Note: the PDK is modified. The flow below ran on IHP SG13G2 with a modified .lib file, in which the cells' delays, pin capacitances and power were randomly rescaled. The results are therefore not those of the original IHP SG13G2. The other PDK files (.lef, .gds, wire RC) are unchanged.

$ cat config.mk
export PLATFORM = ihp-sg13g2
export DESIGN_NAME = ram_march_bist_flat
export DESIGN_NICKNAME = d
export VERILOG_FILES = /design/src/rtl/ram_march_bist_if.sv /design/src/rtl/ram_march_bist.sv /design/src/flat_wrapper.sv
export SDC_FILE = /design/constraint.sdc
export NUM_CORES = 1
export LEC_CHECK = 0
export BUFFER_PORTS_ARGS = -buffer_cell sg13g2_buf_2
export CORE_UTILIZATION = 37
export CTS_CLUSTER_DIAMETER = 30
export CTS_CLUSTER_SIZE = 6
export DETAILED_ROUTE_END_ITERATION = 16
export LIB_FILES = /design/modified/sg13g2_stdcell_typ_1p20V_25C.lib
export SYNTH_ARGS = -nofsm -noshare
export SYNTH_HDL_FRONTEND = slang
export SYNTH_SLANG_ARGS = --single-unit
export TNS_END_PERCENT = 20
$ cat constraint.sdc
create_clock -name clk -period 2.6 [get_ports clk]
set_clock_uncertainty 0.15 [all_clocks]
set_input_delay 0.39 -clock clk [delete_from_list [all_inputs] [get_ports clk]]
set_output_delay 0.39 -clock clk [all_outputs]
set_load 0.005 [all_outputs]
$ cat src/rtl/ram_march_bist_if.sv
// Port bundle between the March C- BIST initiator, the RAM it tests and system control.
interface ram_march_bist_if #(
  parameter int unsigned ADDR_W = 10,
  parameter int unsigned DATA_W = 8
);
  logic              start;
  logic [ADDR_W-1:0] ram_addr;
  logic [DATA_W-1:0] ram_din;
  logic              ram_wr;
  logic [DATA_W-1:0] ram_dout;
  logic              busy;
  logic              done;
  logic              pass;
  logic [2:0]        fail_elem;
  logic [ADDR_W-1:0] fail_addr;
  logic [DATA_W-1:0] fail_data;

  modport master (
    input  start, ram_dout,
    output ram_addr, ram_din, ram_wr, busy, done, pass, fail_elem, fail_addr, fail_data
  );

  modport slave (
    output start, ram_dout,
    input  ram_addr, ram_din, ram_wr, busy, done, pass, fail_elem, fail_addr, fail_data
  );
endinterface

$ cat src/rtl/ram_march_bist.sv
// March C- built-in self-test initiator for a single-port synchronous RAM with registered read.
module ram_march_bist #(
  parameter int unsigned       ADDR_W = 10,
  parameter int unsigned       DATA_W = 8,
  parameter logic [DATA_W-1:0] BG     = '0
) (
  input logic              clk,
  input logic              rst_n,
  ram_march_bist_if.master bus
);
  typedef enum logic [2:0] {IDLE, W0, E1, E2, E3, E4, E5, DONE} state_t;

  localparam logic [ADDR_W-1:0] LAST = '1;
  localparam logic [DATA_W-1:0] BG1  = ~BG;

  state_t            state_q, state_d;
  logic              phase_q, phase_d;
  logic [ADDR_W-1:0] ram_addr_q, ram_addr_d;
  logic [DATA_W-1:0] ram_din_q, ram_din_d;
  logic              ram_wr_q, ram_wr_d;
  logic              busy_q, busy_d;
  logic              done_q, done_d;
  logic              pass_q, pass_d;
  logic [2:0]        fail_elem_q, fail_elem_d;
  logic [ADDR_W-1:0] fail_addr_q, fail_addr_d;
  logic [DATA_W-1:0] fail_data_q, fail_data_d;

  logic              elem_up;
  logic [DATA_W-1:0] exp_rd;
  logic [DATA_W-1:0] wr_pat;
  logic [2:0]        elem_code;
  state_t            next_elem;
  logic              in_elem;
  logic              at_end;
  logic              mismatch;

  always_comb begin
    elem_up   = 1'b1;
    exp_rd    = BG;
    wr_pat    = BG1;
    elem_code = '0;
    next_elem = DONE;
    case (state_q)
      E1: begin exp_rd = BG;  wr_pat = BG1; elem_code = 3'd1; next_elem = E2; end
      E2: begin exp_rd = BG1; wr_pat = BG;  elem_code = 3'd2; next_elem = E3; end
      E3: begin elem_up = 1'b0; exp_rd = BG;  wr_pat = BG1; elem_code = 3'd3; next_elem = E4; end
      E4: begin elem_up = 1'b0; exp_rd = BG1; wr_pat = BG;  elem_code = 3'd4; next_elem = E5; end
      E5: begin exp_rd = BG;  wr_pat = BG;  elem_code = 3'd5; next_elem = DONE; end
      default: ;
    endcase
  end

  assign in_elem  = (state_q == E1) || (state_q == E2) || (state_q == E3) ||
                    (state_q == E4) || (state_q == E5);
  assign at_end   = elem_up ? (ram_addr_q == LAST) : (ram_addr_q == '0);
  assign mismatch = in_elem && phase_q && (bus.ram_dout != exp_rd);

  always_comb begin
    state_d     = state_q;
    phase_d     = phase_q;
    ram_addr_d  = ram_addr_q;
    ram_din_d   = ram_din_q;
    ram_wr_d    = ram_wr_q;
    busy_d      = busy_q;
    done_d      = done_q;
    pass_d      = pass_q;
    fail_elem_d = fail_elem_q;
    fail_addr_d = fail_addr_q;
    fail_data_d = fail_data_q;
    case (state_q)
      IDLE, DONE: begin
        if (bus.start) begin
          state_d     = W0;
          phase_d     = 1'b0;
          ram_addr_d  = '0;
          ram_din_d   = BG;
          ram_wr_d    = 1'b1;
          busy_d      = 1'b1;
          done_d      = 1'b0;
          pass_d      = 1'b0;
          fail_elem_d = '0;
          fail_addr_d = '0;
          fail_data_d = '0;
        end
      end
      W0: begin
        if (ram_addr_q == LAST) begin
          state_d    = E1;
          phase_d    = 1'b0;
          ram_addr_d = '0;
          ram_din_d  = '0;
          ram_wr_d   = 1'b0;
        end else begin
          ram_addr_d = ram_addr_q + ADDR_W'(1);
        end
      end
      default: begin
        if (!phase_q) begin
          phase_d   = 1'b1;
          ram_wr_d  = (state_q != E5);
          ram_din_d = wr_pat;
        end else if (mismatch || (at_end && next_elem == DONE)) begin
          state_d    = DONE;
          phase_d    = 1'b0;
          ram_addr_d = '0;
          ram_din_d  = '0;
          ram_wr_d   = 1'b0;
          busy_d     = 1'b0;
          done_d     = 1'b1;
          pass_d     = !mismatch;
          if (mismatch) begin
            fail_elem_d = elem_code;
            fail_addr_d = ram_addr_q;
            fail_data_d = bus.ram_dout;
          end
        end else begin
          phase_d   = 1'b0;
          ram_wr_d  = 1'b0;
          ram_din_d = '0;
          if (at_end) begin
            state_d    = next_elem;
            ram_addr_d = (next_elem == E3 || next_elem == E4) ? LAST : '0;
          end else begin
            ram_addr_d = elem_up ? ram_addr_q + ADDR_W'(1) : ram_addr_q - ADDR_W'(1);
          end
        end
      end
    endcase
  end

  always_ff @(posedge clk or negedge rst_n) begin
    if (!rst_n) begin
      state_q     <= IDLE;
      phase_q     <= 1'b0;
      ram_addr_q  <= '0;
      ram_din_q   <= '0;
      ram_wr_q    <= 1'b0;
      busy_q      <= 1'b0;
      done_q      <= 1'b0;
      pass_q      <= 1'b0;
      fail_elem_q <= '0;
      fail_addr_q <= '0;
      fail_data_q <= '0;
    end else begin
      state_q     <= state_d;
      phase_q     <= phase_d;
      ram_addr_q  <= ram_addr_d;
      ram_din_q   <= ram_din_d;
      ram_wr_q    <= ram_wr_d;
      busy_q      <= busy_d;
      done_q      <= done_d;
      pass_q      <= pass_d;
      fail_elem_q <= fail_elem_d;
      fail_addr_q <= fail_addr_d;
      fail_data_q <= fail_data_d;
    end
  end

  // Read data only arrives in the CHK cycle itself, so the write it carries is gated off on a mismatch.
  assign bus.ram_wr    = ram_wr_q & ~mismatch;
  assign bus.ram_addr  = ram_addr_q;
  assign bus.ram_din   = ram_din_q;
  assign bus.busy      = busy_q;
  assign bus.done      = done_q;
  assign bus.pass      = pass_q;
  assign bus.fail_elem = fail_elem_q;
  assign bus.fail_addr = fail_addr_q;
  assign bus.fail_data = fail_data_q;
endmodule

$ cat src/flat_wrapper.sv
// flat-port wrapper written by rule: the top's interface ports become plain ports
module ram_march_bist_flat 
#(
  parameter int unsigned       ADDR_W = 10,
  parameter int unsigned       DATA_W = 8,
  parameter logic [DATA_W-1:0] BG     = '0
)
  (clk, rst_n, bus_start, bus_ram_dout, bus_ram_addr, bus_ram_din, bus_ram_wr, bus_busy, bus_done, bus_pass, bus_fail_elem, bus_fail_addr, bus_fail_data);
  ram_march_bist_if #(.ADDR_W(ADDR_W), .DATA_W(DATA_W)) bus_i ();
  input logic clk;
  input logic rst_n;
  input wire logic [$bits(bus_i.start)-1:0] bus_start;
  input wire logic [$bits(bus_i.ram_dout)-1:0] bus_ram_dout;
  output wire logic [$bits(bus_i.ram_addr)-1:0] bus_ram_addr;
  output wire logic [$bits(bus_i.ram_din)-1:0] bus_ram_din;
  output wire logic [$bits(bus_i.ram_wr)-1:0] bus_ram_wr;
  output wire logic [$bits(bus_i.busy)-1:0] bus_busy;
  output wire logic [$bits(bus_i.done)-1:0] bus_done;
  output wire logic [$bits(bus_i.pass)-1:0] bus_pass;
  output wire logic [$bits(bus_i.fail_elem)-1:0] bus_fail_elem;
  output wire logic [$bits(bus_i.fail_addr)-1:0] bus_fail_addr;
  output wire logic [$bits(bus_i.fail_data)-1:0] bus_fail_data;
  assign bus_i.start = bus_start;
  assign bus_i.ram_dout = bus_ram_dout;
  assign bus_ram_addr = bus_i.ram_addr;
  assign bus_ram_din = bus_i.ram_din;
  assign bus_ram_wr = bus_i.ram_wr;
  assign bus_busy = bus_i.busy;
  assign bus_done = bus_i.done;
  assign bus_pass = bus_i.pass;
  assign bus_fail_elem = bus_i.fail_elem;
  assign bus_fail_addr = bus_i.fail_addr;
  assign bus_fail_data = bus_i.fail_data;
  ram_march_bist #(.ADDR_W(ADDR_W), .DATA_W(DATA_W), .BG(BG)) u_core (.clk(clk), .rst_n(rst_n), .bus(bus_i));
endmodule
$ cat ihp-sg13g2_excerpts/config.mk
# From ihp-sg13g2/config.mk (excerpt)
# A value set with ?= is a default, which the design's own settings replace.
export DONT_USE_CELLS += \
sg13g2_lgcp_1 \
sg13g2_sighold \
sg13g2_slgcp_1 \
sg13g2_dfrbp_2
export IO_PLACER_V ?= Metal2
export IO_PLACER_H ?= Metal3
export MIN_ROUTING_LAYER    ?= Metal2
export MAX_ROUTING_LAYER    ?= Metal5
$ cat ihp-sg13g2_excerpts/tech.lef
# From ihp-sg13g2/lef/sg13g2_tech.lef (excerpt)
LAYER Metal1
  TYPE ROUTING ;
  DIRECTION HORIZONTAL ;
  PITCH 0.42 ;
  WIDTH 0.16 ;
END Metal1
LAYER Metal2
  TYPE ROUTING ;
  DIRECTION VERTICAL ;
  PITCH 0.48 ;
  WIDTH 0.20 ;
END Metal2
LAYER Metal3
  TYPE ROUTING ;
  DIRECTION HORIZONTAL ;
  PITCH 0.42 ;
  WIDTH 0.20 ;
END Metal3
LAYER Metal4
  TYPE ROUTING ;
  DIRECTION VERTICAL ;
  PITCH 0.48 ;
  WIDTH 0.20 ;
END Metal4
LAYER Metal5
  TYPE ROUTING ;
  DIRECTION HORIZONTAL ;
  PITCH 0.42 ;
  WIDTH 0.20 ;
END Metal5
# From ihp-sg13g2/lef/sg13g2_stdcell.lef (excerpt)
SITE CoreSite
  CLASS CORE ;
  SIZE 0.48 BY 3.78 ;
END CoreSite
$ cat ihp-sg13g2_excerpts/setRC.tcl
# From ihp-sg13g2/setRC.tcl (excerpt)
# kohm/um and pF/um, for estimates until the routed wires are extracted.
set_layer_rc -layer Metal2 -resistance 2.53519E-03 -capacitance 1.69121E-04
set_layer_rc -layer Metal3 -resistance 1.54329E-03 -capacitance 1.82832E-04
set_layer_rc -layer Metal4 -resistance 6.31424E-04 -capacitance 1.66454E-04
set_layer_rc -layer Metal5 -resistance 6.84051E-04 -capacitance 8.57431E-05
set_wire_rc -signal -resistance 2.07259E-03 -capacitance 1.73072E-04
set_wire_rc -clock -resistance 2.48603E-03 -capacitance 1.44812E-04
$ cat ihp-sg13g2_excerpts/modified/cells.lib
/* modified .lib: these are not the original PDK's values */
/* Excerpt of the modified library that the flow read. Cells: for some kinds of gate, the type with
   the most instances after synthesis (run 1). Some cells of the worst setup path after synthesis
   (run 1) are included. Some of that path's arcs have their delay table, with only the index points
   near the path's slews and loads. Of an arc's conditions, only those that set its delay on the
   path are kept. The other tables are samples, cut to their first index points. Everything else is
   left out. */
/* /design/modified/sg13g2_stdcell_typ_1p20V_25C.lib (modified) */
library (sg13g2_stdcell_typ_1p20V_25C) {
  delay_model : table_lookup;
  capacitive_load_unit (1,pf);
  leakage_power_unit : "1pW";
  time_unit : "1ns";
  voltage_unit : "1V";
  nom_voltage : 1.2;
  power_lut_template (POWER_7x7ds1) {
    variable_1 : input_transition_time;
    variable_2 : total_output_net_capacitance;
  }
  lu_table_template (TIMING_DELAY_7x7ds1) {
    variable_1 : input_net_transition;
    variable_2 : total_output_net_capacitance;
  }
  power_lut_template (passive_POWER_7x1ds1) {
    variable_1 : input_transition_time;
  }
  cell (sg13g2_a21oi_1) {
    area : 9.072;
    cell_leakage_power : 185.453;
    pin (Y) {
      direction : "output";
      function : "!((A1*A2)+B1)";
    }
    pin (A1) {
      direction : "input";
      capacitance : 0.00346601;
      rise_capacitance : 0.00343381;
      fall_capacitance : 0.00349821;
    }
    pin (A2) {
      direction : "input";
      capacitance : 0.00350691;
      rise_capacitance : 0.00356019;
      fall_capacitance : 0.00345363;
    }
    pin (B1) {
      direction : "input";
      capacitance : 0.00331003;
      rise_capacitance : 0.00339112;
      fall_capacitance : 0.00322896;
    }
  }
  cell (sg13g2_a22oi_1) {
    area : 10.8486;
    pin (Y) {
      direction : "output";
      function : "!((A1*A2)+(B1*B2))";
      timing () {
        related_pin : "B1";
        timing_sense : negative_unate;
        timing_type : combinational;
        when : "(A1 * !A2)";
        cell_fall (TIMING_DELAY_7x7ds1) {
          index_1 ("0.0966, 0.174");
          index_2 ("0.001, 0.0234, 0.039");
          values ( \
            "0.0462025, 0.12054, 0.166452", \
            "0.0573322, 0.142963, 0.191017" \
          );
        }
      }
    }
    pin (A1) {
      direction : "input";
      capacitance : 0.00356915;
      rise_capacitance : 0.00354266;
      fall_capacitance : 0.00359565;
    }
    pin (A2) {
      direction : "input";
      capacitance : 0.00356004;
      rise_capacitance : 0.00361912;
      fall_capacitance : 0.00350098;
    }
    pin (B1) {
      direction : "input";
      capacitance : 0.00349355;
      rise_capacitance : 0.00365131;
      fall_capacitance : 0.0033358;
    }
    pin (B2) {
      direction : "input";
      capacitance : 0.0034677;
      rise_capacitance : 0.00354061;
      fall_capacitance : 0.0033948;
    }
  }
  cell (sg13g2_and2_1) {
    area : 9.072;
    pin (X) {
      direction : "output";
      function : "(A*B)";
      timing () {
        related_pin : "B";
        timing_sense : positive_unate;
        timing_type : combinational;
        cell_rise (TIMING_DELAY_7x7ds1) {
          index_1 ("0.0186, 0.0966");
          index_2 ("0.001, 0.0234");
          values ( \
            "0.0694471, 0.136913", \
            "0.0997464, 0.167986" \
          );
        }
      }
    }
    pin (A) {
      direction : "input";
      capacitance : 0.00378841;
      rise_capacitance : 0.00379111;
      fall_capacitance : 0.0037857;
    }
    pin (B) {
      direction : "input";
      capacitance : 0.00377882;
      rise_capacitance : 0.00385835;
      fall_capacitance : 0.00369928;
    }
  }
  cell (sg13g2_and3_1) {
    area : 12.7008;
    cell_leakage_power : 162.795;
    pin (X) {
      direction : "output";
      function : "(A*B*C)";
    }
    pin (A) {
      direction : "input";
      capacitance : 0.00377822;
      rise_capacitance : 0.00376761;
      fall_capacitance : 0.00378882;
    }
    pin (B) {
      direction : "input";
      capacitance : 0.00374647;
      rise_capacitance : 0.00380923;
      fall_capacitance : 0.00368371;
    }
    pin (C) {
      direction : "input";
      capacitance : 0.0037585;
      rise_capacitance : 0.00383915;
      fall_capacitance : 0.00367784;
    }
  }
  cell (sg13g2_buf_1) {
    area : 7.2576;
    cell_leakage_power : 145.618;
    pin (X) {
      direction : "output";
      function : "A";
    }
    pin (A) {
      direction : "input";
      capacitance : 0.00332718;
      rise_capacitance : 0.00337031;
      fall_capacitance : 0.00328405;
    }
  }
  cell (sg13g2_buf_4) {
    area : 14.5152;
    pin (X) {
      direction : "output";
      function : "A";
      timing () {
        related_pin : "A";
        timing_sense : positive_unate;
        timing_type : combinational;
        cell_rise (TIMING_DELAY_7x7ds1) {
          index_1 ("0.0186, 0.0966, 0.174");
          index_2 ("0.001, 0.0936");
          values ( \
            "0.0786576, 0.162584", \
            "0.124944, 0.210183", \
            "0.157697, 0.245681" \
          );
        }
      }
    }
    pin (A) {
      direction : "input";
      capacitance : 0.00544216;
      rise_capacitance : 0.00567302;
      fall_capacitance : 0.00521131;
    }
  }
  cell (sg13g2_buf_8) {
    area : 23.5872;
    pin (X) {
      direction : "output";
      function : "A";
      timing () {
        related_pin : "A";
        timing_sense : positive_unate;
        timing_type : combinational;
        cell_rise (TIMING_DELAY_7x7ds1) {
          index_1 ("0.0186, 0.0966");
          index_2 ("0.001, 0.1872, 0.312");
          values ( \
            "0.0620161, 0.142869, 0.191562", \
            "0.103983, 0.186141, 0.234668" \
          );
        }
      }
    }
    pin (A) {
      direction : "input";
      capacitance : 0.0125917;
      rise_capacitance : 0.012802;
      fall_capacitance : 0.0123814;
    }
  }
  cell (sg13g2_dfrbpq_1) {
    area : 48.9888;
    cell_leakage_power : 1225.24;
    pin (Q) {
      direction : "output";
      function : "IQ";
      timing () {
        related_pin : "CLK";
        timing_sense : non_unate;
        timing_type : rising_edge;
        cell_rise (TIMING_DELAY_7x7ds1) {
          index_1 ("0.0186, 0.0966");
          index_2 ("0.001, 0.0234, 0.039");
          values ( \
            "0.137555, 0.194969, 0.233087", \
            "0.170617, 0.228538, 0.266758" \
          );
        }
      }
    }
    pin (CLK) {
      direction : "input";
      capacitance : 0.0034898;
      rise_capacitance : 0.00374138;
      fall_capacitance : 0.00319628;
      internal_power () {
        rise_power (passive_POWER_7x1ds1) {
          index_1 ("0.0186, 0.0966, 0.174");
          values ( \
            "0.0182272, 0.0175898, 0.0176334" \
          );
        }
      }
    }
    pin (D) {
      direction : "input";
      capacitance : 0.00178872;
      rise_capacitance : 0.00177601;
      fall_capacitance : 0.00180145;
    }
    pin (RESET_B) {
      direction : "input";
      capacitance : 0.00640919;
      rise_capacitance : 0.0064217;
      fall_capacitance : 0.00639876;
    }
    ff (IQ,IQN) {
      clear : "RESET_B'";
      clocked_on : "CLK";
      next_state : "D";
    }
  }
  cell (sg13g2_inv_1) {
    area : 5.4432;
    cell_leakage_power : 83.7943;
    pin (Y) {
      direction : "output";
      function : "!(A)";
      timing () {
        related_pin : "A";
        timing_sense : negative_unate;
        timing_type : combinational;
        cell_rise (TIMING_DELAY_7x7ds1) {
          index_1 ("0.0186, 0.0966");
          index_2 ("0.001, 0.0234");
          values ( \
            "0.0248833, 0.102725", \
            "0.0481984, 0.154129" \
          );
        }
      }
    }
    pin (A) {
      direction : "input";
      capacitance : 0.00367034;
      rise_capacitance : 0.00373658;
      fall_capacitance : 0.00360411;
    }
  }
  cell (sg13g2_mux2_1) {
    area : 18.144;
    cell_leakage_power : 280.826;
    pin (X) {
      direction : "output";
      function : "(!S*A0)+(S*A1)";
      timing () {
        related_pin : "A0";
        timing_sense : positive_unate;
        timing_type : combinational;
        cell_rise (TIMING_DELAY_7x7ds1) {
          index_1 ("0.0186, 0.0966, 0.174");
          index_2 ("0.001, 0.0234, 0.039");
          values ( \
            "0.0552114, 0.104564, 0.135585", \
            "0.0800298, 0.129615, 0.160704", \
            "0.0969185, 0.147128, 0.178316" \
          );
        }
      }
    }
    pin (A0) {
      direction : "input";
      capacitance : 0.0035313;
      rise_capacitance : 0.00358522;
      fall_capacitance : 0.00347736;
    }
    pin (A1) {
      direction : "input";
      capacitance : 0.00366345;
      rise_capacitance : 0.00371716;
      fall_capacitance : 0.00360975;
    }
    pin (S) {
      direction : "input";
      capacitance : 0.00641389;
      rise_capacitance : 0.00647267;
      fall_capacitance : 0.00635512;
    }
  }
  cell (sg13g2_nand3_1) {
    area : 9.072;
    cell_leakage_power : 110.725;
    pin (Y) {
      direction : "output";
      function : "!(A*B*C)";
      timing () {
        related_pin : "A";
        timing_sense : negative_unate;
        timing_type : combinational;
        cell_rise (TIMING_DELAY_7x7ds1) {
          index_1 ("0.0186, 0.0966, 0.174");
          index_2 ("0.001, 0.0234, 0.039");
          values ( \
            "0.0212634, 0.0741914, 0.11008", \
            "0.0409142, 0.109865, 0.146908", \
            "0.0506653, 0.138214, 0.179525" \
          );
        }
      }
      internal_power () {
        related_pin : "C";
        rise_power (POWER_7x7ds1) {
          index_1 ("0.0186, 0.0966");
          index_2 ("0.001, 0.0234, 0.039");
          values ( \
            "0.00263106, 0.00264439, 0.00260007", \
            "0.00239354, 0.00252503, 0.00251854" \
          );
        }
      }
    }
    pin (A) {
      direction : "input";
      capacitance : 0.00365731;
      rise_capacitance : 0.00370299;
      fall_capacitance : 0.00361163;
    }
    pin (B) {
      direction : "input";
      capacitance : 0.00382205;
      rise_capacitance : 0.00395594;
      fall_capacitance : 0.00368817;
    }
    pin (C) {
      direction : "input";
      capacitance : 0.00378355;
      rise_capacitance : 0.00393732;
      fall_capacitance : 0.00362977;
    }
  }
  cell (sg13g2_nor3_1) {
    area : 9.072;
    cell_leakage_power : 168.299;
    pin (Y) {
      direction : "output";
      function : "!(A+B+C)";
    }
    pin (A) {
      direction : "input";
      capacitance : 0.00445625;
      rise_capacitance : 0.00439579;
      fall_capacitance : 0.00451669;
    }
    pin (B) {
      direction : "input";
      capacitance : 0.00447294;
      rise_capacitance : 0.00445872;
      fall_capacitance : 0.00448718;
    }
    pin (C) {
      direction : "input";
      capacitance : 0.00429016;
      rise_capacitance : 0.00440475;
      fall_capacitance : 0.00417558;
    }
  }
  cell (sg13g2_nor4_1) {
    area : 10.8864;
    pin (Y) {
      direction : "output";
      function : "!(A+B+C+D)";
      timing () {
        related_pin : "A";
        timing_sense : negative_unate;
        timing_type : combinational;
        cell_rise (TIMING_DELAY_7x7ds1) {
          index_1 ("0.0186, 0.0966, 0.174");
          index_2 ("0.001, 0.0234, 0.039");
          values ( \
            "0.0892199, 0.294604, 0.435797", \
            "0.108694, 0.314678, 0.456229", \
            "0.121669, 0.329546, 0.471377" \
          );
        }
      }
    }
    pin (A) {
      direction : "input";
      capacitance : 0.00442039;
      rise_capacitance : 0.00436955;
      fall_capacitance : 0.00447121;
    }
    pin (B) {
      direction : "input";
      capacitance : 0.00444444;
      rise_capacitance : 0.00443093;
      fall_capacitance : 0.00445794;
    }
    pin (C) {
      direction : "input";
      capacitance : 0.00439905;
      rise_capacitance : 0.00441953;
      fall_capacitance : 0.00437855;
    }
    pin (D) {
      direction : "input";
      capacitance : 0.00419223;
      rise_capacitance : 0.0043282;
      fall_capacitance : 0.00405628;
    }
  }
  cell (sg13g2_o21ai_1) {
    area : 9.072;
    cell_leakage_power : 164.632;
    pin (Y) {
      direction : "output";
      function : "!((A1+A2)*B1)";
      timing () {
        related_pin : "A2";
        timing_sense : negative_unate;
        timing_type : combinational;
        cell_rise (TIMING_DELAY_7x7ds1) {
          index_1 ("0.0186, 0.0966, 0.174");
          index_2 ("0.001, 0.0234, 0.039");
          values ( \
            "0.057899, 0.2142, 0.320499", \
            "0.0870184, 0.249472, 0.356119", \
            "0.107457, 0.283927, 0.391007" \
          );
        }
      }
      internal_power () {
        related_pin : "B1";
        rise_power (POWER_7x7ds1) {
          index_1 ("0.0186, 0.0966");
          index_2 ("0.001, 0.0234");
          values ( \
            "0.00248564, 0.00323941", \
            "0.00226054, 0.00289299" \
          );
        }
      }
    }
    pin (A1) {
      direction : "input";
      capacitance : 0.00455159;
      rise_capacitance : 0.00467664;
      fall_capacitance : 0.00442654;
    }
    pin (A2) {
      direction : "input";
      capacitance : 0.00450981;
      rise_capacitance : 0.00476218;
      fall_capacitance : 0.00425744;
    }
    pin (B1) {
      direction : "input";
      capacitance : 0.004333;
      rise_capacitance : 0.00445449;
      fall_capacitance : 0.00421151;
    }
  }
  cell (sg13g2_or2_1) {
    area : 9.072;
    cell_leakage_power : 184.981;
    pin (X) {
      direction : "output";
      function : "(A+B)";
      timing () {
        related_pin : "A";
        timing_sense : positive_unate;
        timing_type : combinational;
        cell_rise (TIMING_DELAY_7x7ds1) {
          index_1 ("0.0186, 0.0966, 0.174");
          index_2 ("0.001, 0.0234, 0.039");
          values ( \
            "0.038893, 0.0844153, 0.114384", \
            "0.064536, 0.110419, 0.140425", \
            "0.0810729, 0.127556, 0.157533" \
          );
        }
      }
    }
    pin (A) {
      direction : "input";
      capacitance : 0.00251812;
      rise_capacitance : 0.00250849;
      fall_capacitance : 0.00252775;
    }
    pin (B) {
      direction : "input";
      capacitance : 0.00234306;
      rise_capacitance : 0.00239594;
      fall_capacitance : 0.00229018;
    }
  }
  cell (sg13g2_xnor2_1) {
    area : 14.5152;
    cell_leakage_power : 274.621;
    pin (Y) {
      direction : "output";
      function : "!(A^B)";
      timing () {
        related_pin : "A";
        timing_sense : non_unate;
        timing_type : combinational;
        cell_rise (TIMING_DELAY_7x7ds1) {
          index_1 ("0.0186, 0.0966");
          index_2 ("0.001, 0.0234");
          values ( \
            "0.041885, 0.14354", \
            "0.0630921, 0.168309" \
          );
        }
      }
    }
    pin (A) {
      direction : "input";
      capacitance : 0.00697102;
      rise_capacitance : 0.00701218;
      fall_capacitance : 0.00692986;
    }
    pin (B) {
      direction : "input";
      capacitance : 0.0063095;
      rise_capacitance : 0.00633592;
      fall_capacitance : 0.00628309;
    }
  }
}
The following results are with the modified .lib, not the original.
Cells and area after synthesis (run 1), for the excerpt's cell types
cells by type
  cell type                      count  total area (um^2)
  o21ai_1                        41     372.0
  dfrbpq_1                       40     1959.6
  nand3_1                        38     344.7
  inv_1                          26     141.5
  a21oi_1                        19     172.4
  buf_1                          12     87.1
  nor3_1                         11     99.8
  buf_4                          6      87.1
  xnor2_1                        6      87.1
  a22oi_1                        6      65.1
  buf_8                          5      117.9
  and3_1                         5      63.5
  nor4_1                         4      43.5
  and2_1                         4      36.3
  or2_1                          4      36.3
  mux2_1                         2      36.3
  types not in the excerpt (17)  86     894.5
  all cells                      315    4644.6

Slew, load and delay along the worst setup path after synthesis (run 1)
Ideal clock, no wire load.

launch
  path type = input port to output port
  arrival at the input port = 0.3900 ns

arc by arc
  cell type  pins     edges         input slew (ns)  fanout  load (pF)  arc delay (ns)
  nor4_1     A to Y   fall to rise  0.0000           2       0.0071     0.1403
  a22oi_1    B1 to Y  rise to fall  0.1375           1       0.0043     0.0638
  o21ai_1    A2 to Y  fall to rise  0.0524           1       0.0057     0.1037
  buf_4      A to X   rise to rise  0.0953           7       0.0379     0.1581
  buf_8      A to X   rise to rise  0.0626           10      0.0501     0.1072
  buf_8      A to X   rise to rise  0.0442           10      0.0459     0.0954
  and2_1     B to X   rise to rise  0.0412           1       0.0050     0.0903

at the end point
  arrival = 1.1487 ns
  required time = 2.0600 ns
  setup slack = 0.9113 ns

The following results are with the modified .lib, not the original.
==> results of run 1 <==
==> placed cells by master (no fill, tap or decap), drive strengths merged, types with 4 or more instances in the layout <==
master,n
or2,4
nor4,4
nor2,11
buf,95
nand2b,4
a22oi,6
nand3,38
and3,5
and2,4
nor3,11
nand2,23
nand3b,5
xnor2,6
a21oi,20
inv,26
o21ai,41
a21o,11
nand4,13
and4,5
dfrbpq,40
==> power by group <==
part / switching, mW / internal, mW / total (mW)
clock network: 0.169 / 0.234 / 0.403
registers: 0.159 / 1.96 / 2.12
logic: 0.926 / 0.857 / 1.78
==> worst max-delay path, delay by kind of cell (launching register included) <==
family,cells,cell delay [ns]
compound gates,1,0.20
buf+inv,2,0.29
flops,1,0.27
simple gates,3,0.47
==> final cells by class <==
class | instances | area [um2] | share of cell area [%]
Inverter | 26 | 142 | 2.73
Sequential cell | 40 | 1960 | 37.8
Multi-Input combinational cell | 223 | 2220 | 42.9
Clock buffer | 9 | 131 | 2.52
Timing Repair Buffer | 86 | 724 | 14.0
==> logic make-up (layout without fill, tap and decap cells) <==
logic type | after synthesis | after routing | share of synthesized area, %
simple gates | 130 | 130 | 26.5
xor+xnor | 9 | 9 | 2.81
buf+inv | 52 | 121 | 9.92
flops | 40 | 40 | 42.2
mux | 3 | 3 | 1.21
compound gates | 81 | 81 | 17.4
==> synth_stat cells, types with 4 or more instances <==
| master | n |
|---|---|
| a21o_1 | 11 |
| a21oi_1 | 19 |
| a22oi_1 | 6 |
| and2_1 | 4 |
| and3_1 | 5 |
| buf_1 | 12 |
| buf_4 | 6 |
| buf_8 | 5 |
| dfrbpq_1 | 40 |
| inv_1 | 26 |
| nand2_1 | 23 |
| nand3_1 | 38 |
| nand3b_1 | 5 |
| nand4_1 | 13 |
| nor2_1 | 10 |
| nor3_1 | 11 |
| nor4_1 | 4 |
| o21ai_1 | 41 |
| or2_1 | 4 |
| xnor2_1 | 6 |
==> routing by layer <==
metal   global-route usage, %  vias up  part of all wire, %
Metal2                   15.9     1098                   52
Metal3                   10.0       56                   45
Metal1                      -     1282                    -
Metal5                      0        -                    0
Metal4                      0        0                  2.7
==> worst max-delay path by stage <==
| stage | start | to | slack (ns) | depth (start not counted) |
|---|---|---|---|---|
| floorplan | bus_ram_dout[6] | bus_ram_wr | 0.91 | 7 |
| global placement | bus_ram_dout[2] | u_core.bus.ram_addr[4] | 0.54 | 9 |
| detailed placement | bus_ram_dout[2] | u_core.bus.ram_addr[4] | 0.50 | 9 |
| CTS | u_core.state_q[2] | bus_ram_wr | 0.55 | 6 |
| global route | u_core.state_q[2] | u_core.bus.ram_addr[4] | 0.39 | 9 |
| finish | u_core.state_q[2] | bus_ram_wr | 0.54 | 6 |
==> registers in the layout (all words and copies together) (netlist names) <==
name	count
u_core.bus.busy	1
u_core.bus.done	1
u_core.bus.fail_addr	10
u_core.bus.fail_data	8
u_core.bus.fail_elem	3
u_core.bus.pass	1
u_core.bus.ram_addr	10
u_core.bus.ram_din	1
u_core.phase_q	1
u_core.ram_wr_q	1
u_core.state_q	3
==> flow_metrics.py, run 1 <==
metrics = {
    "clocking": {
        "cts_sinks": 40,
        "clockBufferDepth": 2,
        "clkLatencyLatePin_ns": 0.29,
        "cts_setup_buffers": 0,
        "cts_tree": "done",
        "ctsResizeCount": 0,
        "cts_hold_buffers": 0,
        "htreeDepth": 3,
        "numCtsBuffers": 9,
        "path_clk_slew_ns": 0.05,
        "ctsRootBufferMaster": "buf_4",
    },
    "yosys": {
        "yosys.area.top_type": "dfrbpq_1",
        "synth_top_cell_area_share_pct": 42.2,
        "synth_cells": 315,
        "synth_nets": 326,
        "ys_warn_count": 1,
        "synth-seq-cells": 40,
        "netlist_area_um2": 4640,
        "netlist-cell-type-count": 33,
        "synth-seq-area-share_pct": 42.2,
        "synthFlopType": "dfrbpq_1",
        "avgSynthCellArea_um2": 14.7,
        "synthTopCellsByArea": "dfrbpq_1 (42%), o21ai_1 (8.0%), nand3_1 (7.4%), a21oi_1 (3.7%), nand2_1 (3.6%)",
    },
    "finish": {
        "layout.cells.non_filler": 384,
        "fin_area_um2": 5180,
        "antenna-diode-count": 0,
        "postLayoutCoreUtil_pct": 42.4,
        "drive_gt1_share_pct": 18.5,
        "final_net_count": 397,
        "area_growth_pct": 11.5,
        "fillers": 788,
    },
    "min_path": {
        "hp-start": "u_core.bus.ram_din[6]",
        "hold_path_depth": 2,
        "hold_path_class": "reg -> reg",
        "min_to": "u_core.bus.ram_din[6]",
    },
    "timing": {
        "fin_ws_ns": 0.545,
        "setup_viol": 0,
        "rsz0062_at_grt": "false",
        "period_minus_slack_ns": 2.06,
        "clock.fmax_mhz": 487,
        "finalSetupTns_ns": 0,
        "worstMarginPinSlew_ns": 0.461,
        "finalHoldViolCount": 0,
        "finalCritPeriodShare_pct": 79.0,
        "max_slew_margin_pct": 81.6,
        "whs_ns": 0.116,
        "slew_viol_final": 0,
        "drv_fanout": 0,
    },
    "route": {
        "wl_per_cell_um": 25.5,
        "routed_wl_um": 9780,
        "vias": 2436,
        "metal2_length_um": 5080,
        "drc": 0,
        "wl_metal3_um": 4440,
        "metal4_length_um": 263,
        "viasPerCell": 6.34,
        "ant_nets": 0,
        "dr.pass1.iters": 4,
        "drtIter0Drc": 182,
    },
    "die": {
        "taps": 0,
        "core.rowCount": 29,
        "ios": 54,
        "dieArea_um2": 21600,
        "die_h_um": 147,
        "initial_core_util_pct": 38.0,
        "die_w_um": 147,
        "core_um2": 12200,
    },
    "global_route": {
        "grt_antenna_before_repair": 0,
        "grt_pass1_wl_um": 15700,
        "grt_max_degree": 9,
        "grtUsageTotal_pct": 6.30,
        "overflow": 0,
        "grt_pass1_vias": 2477,
    },
    "worst_setup_path": {
        "endpoint_kind": "output pin",
        "worstPathArrival_ns": 1.52,
        "start_kind": "flip-flop",
        "crit_fanout": 8,
        "r2r_start": "u_core.state_q[2]",
        "crit_type": "reg -> out",
        "crit_required_ns": 2.06,
        "slowest_delay_ns": 0.27,
        "reg2reg_depth": 9,
        "worst_path_max_delay_cell": "dfrbpq_1",
        "regToRegEndpoint": "u_core.bus.ram_addr[4]",
        "ff2ff_setup_slack_ns": 0.60,
        "path_common_cell": "buf_2",
        "path_cells": "buf_2 -> or2_1 -> and3_1 -> o21ai_1 -> and2_1 -> buf_2",
    },
    "job": {
        "max-cap-violations": 0,
    },
    "power_and_ir_drop": {
        "leakage_nw": 696,
        "power.density_nw_per_um2": 830,
        "ir_drop_uv": 9710,
        "finalPower_mw": 4.30,
    },
    "placed_design": {
        "placed_cells": 375,
        "place_ws_ns": 0.499,
        "numPortBuffers": 53,
        "hpwl_um": 7710,
        "placed_cell_area_um2": 5050,
        "place.gp.congestion": 0.478,
    },
    "run_status": {
        "outcome": "completed",
    },
}
(Power assumes the default switching activity.)
==> run 2: changes to the inputs <==
==> constraint.sdc (replaced) <==
create_clock -name clk -period 1.97 [get_ports clk]
set_clock_uncertainty 0.15 [all_clocks]
set_input_delay 0.2955 -clock clk [delete_from_list [all_inputs] [get_ports clk]]
set_output_delay 0.2955 -clock clk [all_outputs]
set_load 0.005 [all_outputs]
The following results are with the modified .lib, not the original.
==> run 2 against run 1 <==
Critical path depth did not move. Critical path type unchanged. Largest cell class unchanged. Global-route usage barely moved. Cell count rose by 2.1%. Design area rose by 1.5%. Via count rose by 1.6%. Register-to-register slack got worse by 0.36 ns. Sequential power rose by 31%. Setup slack got worse by 0.39 ns.
==> flow_metrics.py, run 2 (same netlist as run 1, synthesis figures left out) <==
metrics = {
    "run_status": {
        "outcome": "completed",
    },
    "global_route": {
        "overflow": 0,
        "grt_max_degree": 9,
        "grt_antenna_before_repair": 0,
        "grtUsageTotal_pct": 6.29,
        "grt_pass1_vias": 2475,
        "grt_pass1_wl_um": 15600,
    },
    "timing": {
        "drv_fanout": 0,
        "whs_ns": 0.0804,
        "finalHoldViolCount": 0,
        "finalCritPeriodShare_pct": 91.9,
        "period_minus_slack_ns": 1.81,
        "worstMarginPinSlew_ns": 0.493,
        "rsz0062_at_grt": "false",
        "finalSetupTns_ns": 0,
        "setup_viol": 0,
        "max_slew_margin_pct": 80.3,
        "clock.fmax_mhz": 552,
        "slew_viol_final": 0,
    },
    "route": {
        "wl_per_cell_um": 25.1,
        "vias": 2474,
        "wl_metal3_um": 4450,
        "dr.pass1.iters": 4,
        "metal4_length_um": 211,
        "routed_wl_um": 9840,
        "viasPerCell": 6.31,
        "metal2_length_um": 5180,
        "drc": 0,
        "ant_nets": 0,
        "drtIter0Drc": 179,
    },
    "finish": {
        "final_net_count": 405,
        "drive_gt1_share_pct": 18.9,
        "antenna-diode-count": 0,
        "fin_area_um2": 5260,
        "layout_common_cells": "buf_2 (55), o21ai_1 (41), dfrbpq_1 (40)",
        "area_growth_pct": 13.2,
        "final_common_cell": "buf_2",
    },
    "power_and_ir_drop": {
        "leakage_nw": 696,
        "finalPower_mw": 5.76,
        "ir_drop_uv": 26700,
        "power.density_nw_per_um2": 1090,
    },
    "worst_setup_path": {
        "crit_type": "reg -> out",
        "endpoint_kind": "output pin",
        "worst_path_max_delay_cell": "dfrbpq_1",
        "start_kind": "flip-flop",
        "slowest_delay_ns": 0.25,
        "crit_fanout": 8,
        "cp_top_family": "compound AO/OA/AOI/OAI gates",
        "path_cells": "buf_1 -> nand2b_2 -> a221oi_1 -> o21ai_1 -> and2_1 -> buf_2",
        "r2r_start": "u_core.state_q[2]",
        "startpoint": "u_core.state_q[2]",
        "ff2ff_setup_slack_ns": 0.24,
        "worstPathArrival_ns": 1.37,
        "crit_required_ns": 1.52,
        "path_buf_inv": 2,
    },
    "die": {
        "ios": 54,
        "core.rowCount": 29,
        "die_w_um": 147,
        "taps": 0,
        "core_um2": 12200,
        "dieArea_um2": 21600,
        "die_h_um": 147,
        "initial_core_util_pct": 38.0,
    },
    "min_path": {
        "hp-start": "bus_ram_dout[0]",
        "hold_path_class": "in -> reg",
    },
    "placed_design": {
        "placed_cell_area_um2": 5130,
        "place.gp.congestion": 0.479,
        "numPortBuffers": 53,
        "hpwl_um": 7800,
    },
    "clocking": {
        "cts_setup_buffers": 0,
        "ctsRootBufferMaster": "buf_4",
        "clockBufferDepth": 2,
        "clkLatencyLatePin_ns": 0.28,
        "htreeDepth": 3,
        "ctsResizeCount": 0,
        "cts_sinks": 40,
        "cts_hold_buffers": 0,
        "numCtsBuffers": 9,
        "cts_tree": "done",
        "path_clk_slew_ns": 0.05,
    },
    "job": {
        "max-cap-violations": 0,
    },
}
[run 2: cell count changes in the layout (fill, tap and decap cells not counted)]
cell / before / now
buf_4: 9 / 12
buf_1: 31 / 36
[run 2: final cells by class]
| type | instances | area [um2] |
|---|---|---|
| repair buffers | 94 | 804 |
| inverters | 26 | 142 |
| flip-flops and latches | 40 | 1960 |
| fillers | 771 | 6950 |
| clock buffers | 9 | 131 |
| multi-input cells | 223 | 2220 |
[run 2: worst paths after layout]
check	endpoint	cells after the start
worst max register to register	u_core.bus.ram_addr[1]	8
max in group asynchronous	u_core.bus.fail_data[2]	3
worst min-delay path	u_core.bus.fail_data[0]	3
worst max-delay path	bus_ram_wr	6
worst min register to register	u_core.bus.done	1
min in group asynchronous	u_core.bus.ram_addr[7]	1
[run 2: through the flow]
step                      util [%]  cells  setup WS (ns)
after CTS                     43.1    392          0.138
final                         43.1    392          0.159
after global placement        42.0    383          0.241
after detailed placement      42.0    383          0.166
after global routing          43.1    392         0.0250
after floorplan                  -    315          0.469
[run 2: power by group]
group | internal (mW) | total, mW | switching, mW
clock network | 0.308 | 0.520 | 0.212
registers | 2.58 | 2.78 | 0.198
logic | 1.21 | 2.45 | 1.25
total | 4.10 | 5.76 | 1.66
[run 2: worst reg2reg max path, stage delays in order (launching register included)]
cell and delay [ns]:
dfrbpq_1 0.25, buf_1 0.16, nand2b_2 0.14, a221oi_1 0.12, o21ai_1 0.18, buf_4 0.17, o21ai_1 0.21, nand3_1 0.14
a21o_1 0.10
[run 2: per-layer routing]
layer / vias to the layer above / share of wire [%] / GRT usage [%]
Metal5: - / 0 / 0
Metal4: 0 / 2.1 / 0.0641
Metal3: 56 / 45 / 9.93
Metal2: 1121 / 53 / 15.9
Metal1: 1297 / - / -
==> run 3: changes to the inputs <==
--- a/config.mk
+++ b/config.mk
@@ -11,6 +11,8 @@
 export CTS_CLUSTER_SIZE = 6
 export DETAILED_ROUTE_END_ITERATION = 16
 export LIB_FILES = /design/modified/sg13g2_stdcell_typ_1p20V_25C.lib
+export MAX_ROUTING_LAYER = Metal4
+export PLACE_DENSITY_LB_ADDON = 0.3
 export SYNTH_ARGS = -nofsm -noshare
 export SYNTH_HDL_FRONTEND = slang
 export SYNTH_SLANG_ARGS = --single-unit
==> constraint.sdc (replaced) <==
create_clock -name clk -period 1.5 [get_ports clk]
set_clock_uncertainty 0.15 [all_clocks]
set_input_delay 0.225 -clock clk [delete_from_list [all_inputs] [get_ports clk]]
set_output_delay 0.225 -clock clk [all_outputs]
set_load 0.005 [all_outputs]
The following results are with the modified .lib, not the original.
==> run 3 against run 2 <==
The flow now finishes with violations (setup timing). Cell count rose by 14%. Global-route usage rose by 2.8 points. Clock power rose by 35%. Sequential power rose by 30%. Register-to-register slack got worse by 0.37 ns. Die area did not move. Sequential share of layout area fell by 4.2 points. Hold slack got worse by 0.050 ns. Critical endpoint unchanged. Largest cell class unchanged.
==> flow_metrics.py, run 3 (same netlist as run 1, synthesis figures left out) <==
metrics = {
    "global_route": {
        "grt_max_degree": 9,
        "grt_pass1_wl_um": 16600,
        "overflow": 0,
        "grt_pass1_vias": 2726,
        "grt_antenna_before_repair": 0,
        "grtUsageTotal_pct": 9.09,
    },
    "run_status": {
        "violations": "setup timing",
        "outcome": "finished with violations",
    },
    "placed_design": {
        "numPortBuffers": 53,
        "place.gp.congestion": 0.589,
        "hpwl_um": 8040,
    },
    "worst_setup_path": {
        "crit_required_ns": 1.12,
        "slowest_delay_ns": 0.23,
        "start_kind": "flip-flop",
        "path_common_cell": "buf_8",
        "path_buf_inv": 4,
        "crit_type": "reg -> out",
        "endpoint_kind": "output pin",
        "worstPathArrival_ns": 1.26,
        "worst_path_max_delay_cell": "dfrbpq_2",
        "path_cells": "buf_8 -> nand2b_2 -> a221oi_1 -> o21ai_1 -> buf_8 -> buf_16 -> and2_1 -> buf_2",
        "crit_fanout": 7,
        "cp_top_family": "buffers and inverters",
    },
    "clocking": {
        "cts_tree": "done",
        "clkLatencyLatePin_ns": 0.28,
        "clockBufferDepth": 2,
        "htreeDepth": 3,
        "numCtsBuffers": 9,
        "path_clk_slew_ns": 0.05,
        "ctsRootBufferMaster": "buf_4",
        "cts_sinks": 40,
        "cts_hold_buffers": 0,
    },
    "route": {
        "dr.pass1.iters": 4,
        "vias": 2691,
        "wl_per_cell_um": 23.0,
        "routed_wl_um": 10300,
        "viasPerCell": 6.03,
        "drc": 0,
        "ant_nets": 0,
        "drtIter0Drc": 201,
    },
    "die": {
        "dieArea_um2": 21600,
        "initial_core_util_pct": 38.0,
        "die_h_um": 147,
        "taps": 0,
        "die_w_um": 147,
        "core.rowCount": 29,
        "core_um2": 12200,
        "ios": 54,
    },
    "min_path": {
        "hold_path_class": "in -> reg",
    },
    "timing": {
        "clock.fmax_mhz": 611,
        "fin_ws_ns": -0.137,
        "setup_viol": 23,
        "period_minus_slack_ns": 1.64,
        "max_slew_margin_pct": 87.1,
        "drv_fanout": 0,
        "slew_viol_final": 0,
        "whs_ns": 0.0306,
        "finalHoldViolCount": 0,
        "worstMarginPinSlew_ns": 0.324,
        "finalCritPeriodShare_pct": 109,
        "rsz0062_at_grt": "true",
    },
    "finish": {
        "area_growth_pct": 28.0,
        "postLayoutCoreUtil_pct": 48.7,
        "antenna-diode-count": 0,
        "layout_common_cells": "buf_1 (65), buf_2 (63), o21ai_1 (41)",
        "layout.area.seq_um2": 1960,
        "fillers": 743,
        "drive_gt1_share_pct": 23.1,
        "multiInputGateArea_um2": 2240,
        "final_common_cell": "buf_1",
        "final_net_count": 459,
    },
    "power_and_ir_drop": {
        "ir_drop_uv": 19100,
        "leakage_nw": 645,
        "power.density_nw_per_um2": 1500,
    },
    "job": {
        "max-cap-violations": 0,
    },
}
run 3: changes by cell type in the layout (fill, tap and decap cells not counted), sizes merged:
| cell | previous run | this run |
|---|---|---|
| buf | 103 | 157 |
run 3: per-stage QoR:
stage	std cells	area [um2]	power, mW	setup TNS, ns	setup slack [ns]
2_1_floorplan	315	4640	6.12	0	0.0315
3_3_place_gp	425	5620	7.73	-0.423	-0.0401
3_5_place_dp	425	5620	7.78	-1.05	-0.0871
4_1_cts	443	5890	8.78	-0.826	-0.141
5_1_grt	446	5940	9.32	-4.17	-0.233
6_report	446	5940	8.89	-1.23	-0.137
run 3: worst paths after layout:
kind                                        start                 endpoint  slack (ns)  cells after the start
worst min register to register    u_core.bus.done          u_core.bus.done        0.11                      1
max in group asynchronous                   rst_n  u_core.bus.fail_elem[1]        0.74                      2
worst max register to register  u_core.state_q[2]   u_core.bus.ram_addr[6]       -0.13                     12
worst min-delay path              bus_ram_dout[6]  u_core.bus.fail_data[6]        0.03                      3
min in group asynchronous                   rst_n  u_core.bus.fail_addr[3]        0.07                      1
worst max-delay path            u_core.state_q[2]               bus_ram_wr       -0.14                      8
run 3: what timing repair did:
action                                  4_1_cts  5_1_grt
endpoints found under the setup margin        5       36
setup buffers                                 9        3
pin swaps                                    13        6
resized for setup                            10        6
run 3: power by group:
| group | internal, mW | total [mW] | switching [mW] |
|---|---|---|---|
| logic | 2.69 | 4.57 | 1.88 |
| clock network | 0.406 | 0.701 | 0.295 |
| registers | 3.40 | 3.62 | 0.220 |
run 3: per-layer routing:
layer / vias to the layer above / track usage [%] / wire [um] / part of all wire, %
Metal1: 1418 / - / - / -
Metal2: 1217 / 16.4 / 5180 / 50
Metal3: 56 / 10.4 / 4760 / 46
Metal4: 0 / 0 / 325 / 3.2
Metal5: - / - / 0 / 0
run 3: layout make-up:
cell class / count / area share, %
repair buffers: 148 / 24.8
clock buffers: 9 / 2.20
inverters: 26 / 2.38
flip-flops and latches: 40 / 33.0
multi-input cells: 223 / 37.6
run 3: worst reg2reg max path: stages (launching register included):
cell	delay, ns
dfrbpq_2	0.22
buf_8	0.10
nand2b_2	0.03
a221oi_1	0.05
o21ai_1	0.17
buf_8	0.14
buf_1	0.11
buf_8	0.12
buf_8	0.10
buf_1	0.10
nand4_1	0.10
nand3_1	0.07
a21o_1	0.08
